==> src/rtl/led_pkg.sv <==
// Shared mode encodings, widths and default timing for the status-LED scheduler.
// Latency: n/a (declarations only).
// Backpressure: n/a.
package led_pkg;

    localparam int MODE_W = 3;
    localparam int CNT_W  = 25;

    typedef enum logic [MODE_W-1:0] {
        MODE_OFF        = 3'd0,
        MODE_STEADY     = 3'd1,
        MODE_BREATH     = 3'd2,
        MODE_BLINK_SLOW = 3'd3,
        MODE_BLINK_FAST = 3'd4
    } mode_t;

    localparam logic [7:0] DEF_LOW_TH    = 8'd20;
    localparam logic [7:0] DEF_CRIT_TH   = 8'd5;
    localparam logic [7:0] DEF_HYST      = 8'd5;
    localparam int         DEF_MIN_HOLD  = 200;
    localparam int         DEF_SLOW_HALF = 50;
    localparam int         DEF_FAST_HALF = 10;
    localparam int         DEF_PWM_STEPS = 16;

    // Flag release level; 9 bits so threshold + hysteresis never wraps.
    function automatic logic [8:0] clear_level(input logic [7:0] th, input logic [7:0] hyst);
        return {1'b0, th} + {1'b0, hyst};
    endfunction

endpackage

==> src/rtl/led_breath_pwm.sv <==
// Breathing engine: PWM counter with a triangle-stepped duty (0..STEPS-1..0), one period per step.
// Latency: pwm_out is the combinational level for the coming edge, so the parent can register it in step with the counters.
// Backpressure: none; advances every cycle while enable is high, restart forces duty 0 / direction up. Debug ports under LED_DEBUG_EN.
module led_breath_pwm
    import led_pkg::*;
#(
    parameter  int PWM_STEPS = DEF_PWM_STEPS,
    localparam int PW        = $clog2(PWM_STEPS)
) (
    input  logic          clk,
    input  logic          rst_n,
    input  logic          restart,
    input  logic          enable,
    output logic          pwm_out
`ifdef LED_DEBUG_EN
    ,
    output logic [PW-1:0] duty,
    output logic [PW-1:0] pwm_cnt
`endif
);

    localparam logic [PW-1:0] TOP = PW'(PWM_STEPS - 1);
    localparam logic [PW-1:0] ONE = PW'(1);

    logic [PW-1:0] cnt_q, cnt_n;
    logic [PW-1:0] duty_q, duty_n;
    logic          dir_dn_q, dir_dn_n;

    always_comb begin
        cnt_n    = cnt_q;
        duty_n   = duty_q;
        dir_dn_n = dir_dn_q;
        if (restart) begin
            cnt_n    = '0;
            duty_n   = '0;
            dir_dn_n = 1'b0;
        end else if (enable) begin
            if (cnt_q == TOP) begin
                cnt_n = '0;
                // Direction flips as the endpoint is entered, so each endpoint lasts one period.
                if (dir_dn_q) begin
                    duty_n = duty_q - ONE;
                    if (duty_q == ONE) dir_dn_n = 1'b0;
                end else begin
                    duty_n = duty_q + ONE;
                    if (duty_q == TOP - ONE) dir_dn_n = 1'b1;
                end
            end else begin
                cnt_n = cnt_q + ONE;
            end
        end
    end

    assign pwm_out = (cnt_n < duty_n);

    always_ff @(posedge clk or negedge rst_n) begin
        if (!rst_n) begin
            cnt_q    <= '0;
            duty_q   <= '0;
            dir_dn_q <= 1'b0;
        end else begin
            cnt_q    <= cnt_n;
            duty_q   <= duty_n;
            dir_dn_q <= dir_dn_n;
        end
    end

`ifdef LED_DEBUG_EN
    assign duty    = duty_q;
    assign pwm_cnt = cnt_q;
`endif

endmodule

==> src/rtl/led_pattern_scheduler.sv <==
// Status-LED owner: battery flags with hysteresis, fixed-priority arbitration with minimum dwell, blink/breath generation.
// Latency: mode, led and mode_change all update on the edge where the grant condition holds; battery flags add one cycle.
// Backpressure: none; level inputs sampled every 100 Hz tick. LED_DEBUG_EN adds dwell_cnt/phase_cnt outputs.
module led_pattern_scheduler
    import led_pkg::*;
#(
    parameter logic [7:0] LOW_TH    = DEF_LOW_TH,
    parameter logic [7:0] CRIT_TH   = DEF_CRIT_TH,
    parameter logic [7:0] HYST      = DEF_HYST,
    parameter int         MIN_HOLD  = DEF_MIN_HOLD,
    parameter int         SLOW_HALF = DEF_SLOW_HALF,
    parameter int         FAST_HALF = DEF_FAST_HALF,
    parameter int         PWM_STEPS = DEF_PWM_STEPS
) (
    input  logic              clk,
    input  logic              rst_n,
    input  logic [7:0]        battery,
    input  logic              charging,
    input  logic              fan_state,
    input  logic              fault,
    output logic              led,
    output logic [MODE_W-1:0] mode,
    output logic              mode_change
`ifdef LED_DEBUG_EN
    ,
    output logic [CNT_W-1:0]  dwell_cnt,
    output logic [CNT_W-1:0]  phase_cnt
`endif
);

    localparam int         MAX_HALF = (SLOW_HALF > FAST_HALF) ? SLOW_HALF : FAST_HALF;
    localparam int         BW       = $clog2(2 * MAX_HALF);
    localparam int         PW       = $clog2(PWM_STEPS);
    localparam logic [8:0] LOW_CLR  = clear_level(LOW_TH, HYST);
    localparam logic [8:0] CRIT_CLR = clear_level(CRIT_TH, HYST);
    localparam logic [BW-1:0]    B_ONE = BW'(1);
    localparam logic [CNT_W-1:0] D_ONE = CNT_W'(1);

    mode_t             mode_q, req, mode_n;
    logic              low_q, crit_q;
    logic              armed_q;
    logic [CNT_W-1:0]  dwell_q;
    logic [BW-1:0]     blink_q, blink_n;
    logic              grant, brth_pwm, led_n;

    function automatic logic [BW-1:0] half_of(input mode_t m);
        return (m == MODE_BLINK_FAST) ? BW'(FAST_HALF) : BW'(SLOW_HALF);
    endfunction

    always_comb begin
        if (fault || (crit_q && !charging)) req = MODE_BLINK_FAST;
        else if (charging)                  req = MODE_BREATH;
        else if (low_q)                     req = MODE_BLINK_SLOW;
        else if (fan_state)                 req = MODE_STEADY;
        else                                req = MODE_OFF;
    end

    // The post-reset OFF was never granted, so it carries no dwell obligation.
    assign grant  = (req != mode_q) &&
                    ((req == MODE_BLINK_FAST) || !armed_q || (dwell_q >= CNT_W'(MIN_HOLD - 1)));
    assign mode_n = grant ? req : mode_q;

    always_comb begin
        blink_n = '0;
        if (!grant && (mode_q == MODE_BLINK_SLOW || mode_q == MODE_BLINK_FAST))
            blink_n = (blink_q == (half_of(mode_q) << 1) - B_ONE) ? '0 : blink_q + B_ONE;
    end

    always_comb begin
        case (mode_n)
            MODE_STEADY:                      led_n = 1'b1;
            MODE_BREATH:                      led_n = brth_pwm;
            MODE_BLINK_SLOW, MODE_BLINK_FAST: led_n = (blink_n < half_of(mode_n));
            default:                          led_n = 1'b0;
        endcase
    end

`ifdef LED_DEBUG_EN
    logic [PW-1:0] brth_duty, brth_cnt;
`endif

    led_breath_pwm #(.PWM_STEPS(PWM_STEPS)) u_breath (
        .clk     (clk),
        .rst_n   (rst_n),
        .restart (grant),
        .enable  (mode_q == MODE_BREATH),
        .pwm_out (brth_pwm)
`ifdef LED_DEBUG_EN
        ,
        .duty    (brth_duty),
        .pwm_cnt (brth_cnt)
`endif
    );

    always_ff @(posedge clk or negedge rst_n) begin
        if (!rst_n) begin
            low_q       <= 1'b0;
            crit_q      <= 1'b0;
            mode_q      <= MODE_OFF;
            armed_q     <= 1'b0;
            dwell_q     <= '0;
            blink_q     <= '0;
            mode_change <= 1'b0;
            led         <= 1'b0;
        end else begin
            if (battery <= CRIT_TH)                crit_q <= 1'b1;
            else if ({1'b0, battery} >= CRIT_CLR)  crit_q <= 1'b0;
            if (battery <= LOW_TH)                 low_q  <= 1'b1;
            else if ({1'b0, battery} >= LOW_CLR)   low_q  <= 1'b0;

            if (grant) begin
                mode_q  <= req;
                armed_q <= 1'b1;
                dwell_q <= '0;
            end else if (dwell_q != '1) begin
                dwell_q <= dwell_q + D_ONE;
            end
            mode_change <= grant;
            blink_q     <= blink_n;
            led         <= led_n;
        end
    end

    assign mode = mode_q;

`ifdef LED_DEBUG_EN
    assign dwell_cnt = dwell_q;
    always_comb begin
        case (mode_q)
            MODE_BREATH:                      phase_cnt = CNT_W'({brth_duty, brth_cnt});
            MODE_BLINK_SLOW, MODE_BLINK_FAST: phase_cnt = CNT_W'(blink_q);
            default:                          phase_cnt = '0;
        endcase
    end
`endif

endmodule

==> config.mk <==
export PLATFORM = asap7
export DESIGN_NAME = led_pattern_scheduler
export DESIGN_NICKNAME = d
export VERILOG_FILES = /design/src/rtl/led_pkg.sv /design/src/rtl/led_breath_pwm.sv /design/src/rtl/led_pattern_scheduler.sv
export SDC_FILE = /design/constraint.sdc
export NUM_CORES = 1
export LEC_CHECK = 0
export BUFFER_PORTS_ARGS = -buffer_cell BUFx2_ASAP7_75t_R
export CAP_MARGIN = 20
export CORE_AREA = 1 1 9.7 9.9
export CORNER = TC
export CTS_CLUSTER_DIAMETER = 5
export DETAILED_ROUTE_END_ITERATION = 8
export DIE_AREA = 0 0 10.7 10.9
export PLACE_DENSITY_LB_ADDON = 0.08
export SYNTH_ARGS = -nofsm -noshare
export SYNTH_HDL_FRONTEND = slang
export SYNTH_SLANG_ARGS = --single-unit
==> constraint.sdc <==
# times in ps, capacitances in fF
create_clock -name clk -period 650 [get_ports clk]
set_clock_uncertainty 15 [all_clocks]
set_input_delay 130 -clock clk [delete_from_list [all_inputs] [get_ports clk]]
set_output_delay 130 -clock clk [all_outputs]
set_load 3 [all_outputs]
==> metrics <==
fill count 423; CP arrival 537 ps; first-pass GRT wire length 1.25 mm; post-DP HPWL 544 um; Worst R2R Start dwell_q[16]; Initial Utilization 58.9%; CTS tree done; R2R Path End led; TritonRoute pass-1 iters 3; Worst EP required 691 ps; via count of the routed design 2971; PortBufs 17; WS Path Type reg2reg; Crit Path Max Fanout 43; vias in the first global route 2739; CTS hold repair buffers 0; RSZ-0062 raised after global routing no; Ant. Diodes 0; Clk Latency, worst-skew pair 57 ps; synthesized area 44.0 um^2; WHS Endpoint armed_q; Hold Slack 40.5 ps; multi-input logic area 22.5 um^2; Syn. warnings 1; setup_tns 0 ps; Clock Path Buffers 2; Die Span Y 10.9 um; synthesis-to-layout area growth 10.9%; Post-DP Area 48.2 um^2; floorplan core area 74.6 um^2; Setup crit end kind flip-flop; Worst Hold Launch armed_q; reg2reg path depth 10; relative slew slack 31.2%; Pleak 0.0336 uW; Peak VDD IR 938 uV; final hold vios 0; site row count 32; Worst-Margin Slew 220 ps; post_cts resized 0; post-synth cell types 34; hold path depth 1; DR iter-0 viols 114; cell count after synthesis 313; max-slew violation count 0; fin crit share 76.4%; layout cell share with drive strength beyond 1 24.1%; antenna viol nets, final 0; final wirelength 746 um; Pwr Density 3140 nW/um^2; fmax 2010 MHz; synthesized area per cell 0.140 um^2; fin crit period 496 ps; FF+latch count, synth 49; Worst-path clk slew 39 ps; number of CTS-inserted buffers 5; Max-Cap Viols 0; Async S/R FF share, synth 100%; average wire per standard cell 1.71 um; Setup-failing EPs final 0; largest net degree at the start of global routing 50; die area 117 um^2; flop2flop setup slack 154 ps; clk sinks 49; DRC 0; Ports 18; Post-CTS Setup Bufs 0; GRT Resource Usage Total 8.12%; GP Congestion 0.530; Vias/cell 6.80; status complete, no violations; Hold Crit Class reg2reg; FF+latch area 18.6 um^2; Util after Layout 65.3%; H-Tree Depth 2; die width 10.7 um; Final #Nets 386; post-layout instance area 48.8 um^2; root buffer cell BUFx2; Remaining Overflow, GRT 0; sequential fraction of the synthesis area 42.2%; startpoint types flip-flop; most used flip-flop cell after synthesis DFFASRHQNx1; Final Power 153 uW
## routing by layer
metal  global-route usage (%)  wire [um]  vias up
M4                       1.45         57       14
M7                          0          0        -
M6                          0          0        0
M2                       20.1        285     1651
M3                       16.1        389      142
M1                          -          -     1164
M5                       2.02         13        0
## power breakdown
part,leakage (uW),total (uW),switching [uW],internal [uW]
clock,0.000648,41.3,26.7,14.5
combinational,0.0258,44.4,26.8,17.6
sequential,0.00719,67.3,6.88,60.5
total,0.0336,153,60.4,92.6
## logic make-up (layout without fill, tap and decap cells)
| family | after synthesis | count (layout) | synth area share, % |
|---|---|---|---|
| xor gates and xnor gates | 16 | 16 | 5.84 |
| DFF | 49 | 49 | 42.2 |
| AOI/OAI and AO/OA | 51 | 51 | 13.6 |
| buffers and inverters | 51 | 63 | 6.53 |
| other | 1 | 49 | 0.0995 |
| and+or+nand+nor | 145 | 145 | 31.7 |
## cells in the mapped netlist, drive strengths merged, types with 3 or more instances
master / number / area [um^2]
OR3: 11 / 0.962
AOI21: 3 / 0.350
NAND2: 28 / 2.45
XOR2: 7 / 1.12
OR4: 11 / 1.12
OA211: 8 / 0.933
AND4: 14 / 1.43
DFFASRHQN: 49 / 18.6
OR2: 8 / 0.700
AND5: 6 / 0.875
OAI21: 8 / 0.933
AO21: 12 / 1.06
INV: 39 / 1.85
NOR2: 11 / 0.962
AND3: 27 / 2.36
XNOR2: 9 / 1.44
AOI211: 3 / 0.525
OA21: 10 / 1.02
BUF: 12 / 1.02
OR5: 8 / 0.933
AND2: 17 / 1.49
## how the worst max path moves through the flow
stage                      startpoint  end  slack (ps)  depth (start not counted)
after detailed placement     charging  led         136                         11
final                     dwell_q[16]  led         154                         10
after floorplan                 fault  led         231                         10
after global routing      dwell_q[16]  led         141                         10
after CTS                 dwell_q[16]  led         158                         10
after global placement       charging  led         142                         11
## flip-flops by register name, indices dropped and copies added (netlist names)
register,count
mode,3
crit_q,1
blink_q,7
u_breath.duty_q,4
u_breath.cnt_q,4
low_q,1
mode_change,1
dwell_q,25
armed_q,1
u_breath.dir_dn_q,1
led,1
## critical path: stages, from the launching register on
cell         delay (ps)
DFFASRHQNx1          91
AND4x1               37
AND5x1               45
AND5x2               48
AO21x2               92
INVx8                27
OAI21x1              29
INVx3                12
OA211x2              37
AND4x1               18
OR4x1                35
## through the flow
stage | worst slack [ps] | cells
after floorplan | 231 | 361
after global placement | 142 | 430
after detailed placement | 136 | 430
after CTS | 158 | 437
after global routing | 141 | 437
final | 154 | 437
## area by class of cell
cell class	count	area share, %
clock buffers	7	1.26
inverters	39	3.80
repair buffers	17	2.54
multi-input cells	212	46.1
flip-flops and latches	49	38.1
tie cells	49	4.39
well taps	64	3.83
## cells in the final DEF, fill, tap and decap left out, types with 7 or more instances in the layout
master,instances
INVx1,36
OAI21x1,8
NAND2x1,28
AND2x2,17
OA21x2,10
OR3x1,11
OA211x2,8
BUFx2,23
TIEHIx1,49
AND3x1,27
OR2x2,8
DFFASRHQNx1,49
XNOR2x2,9
AO21x1,11
OR4x1,11
AND4x1,14
NOR2x1,11
OR5x1,8
XOR2x2,7
Note: power is estimated with default switching activity, not from simulation.
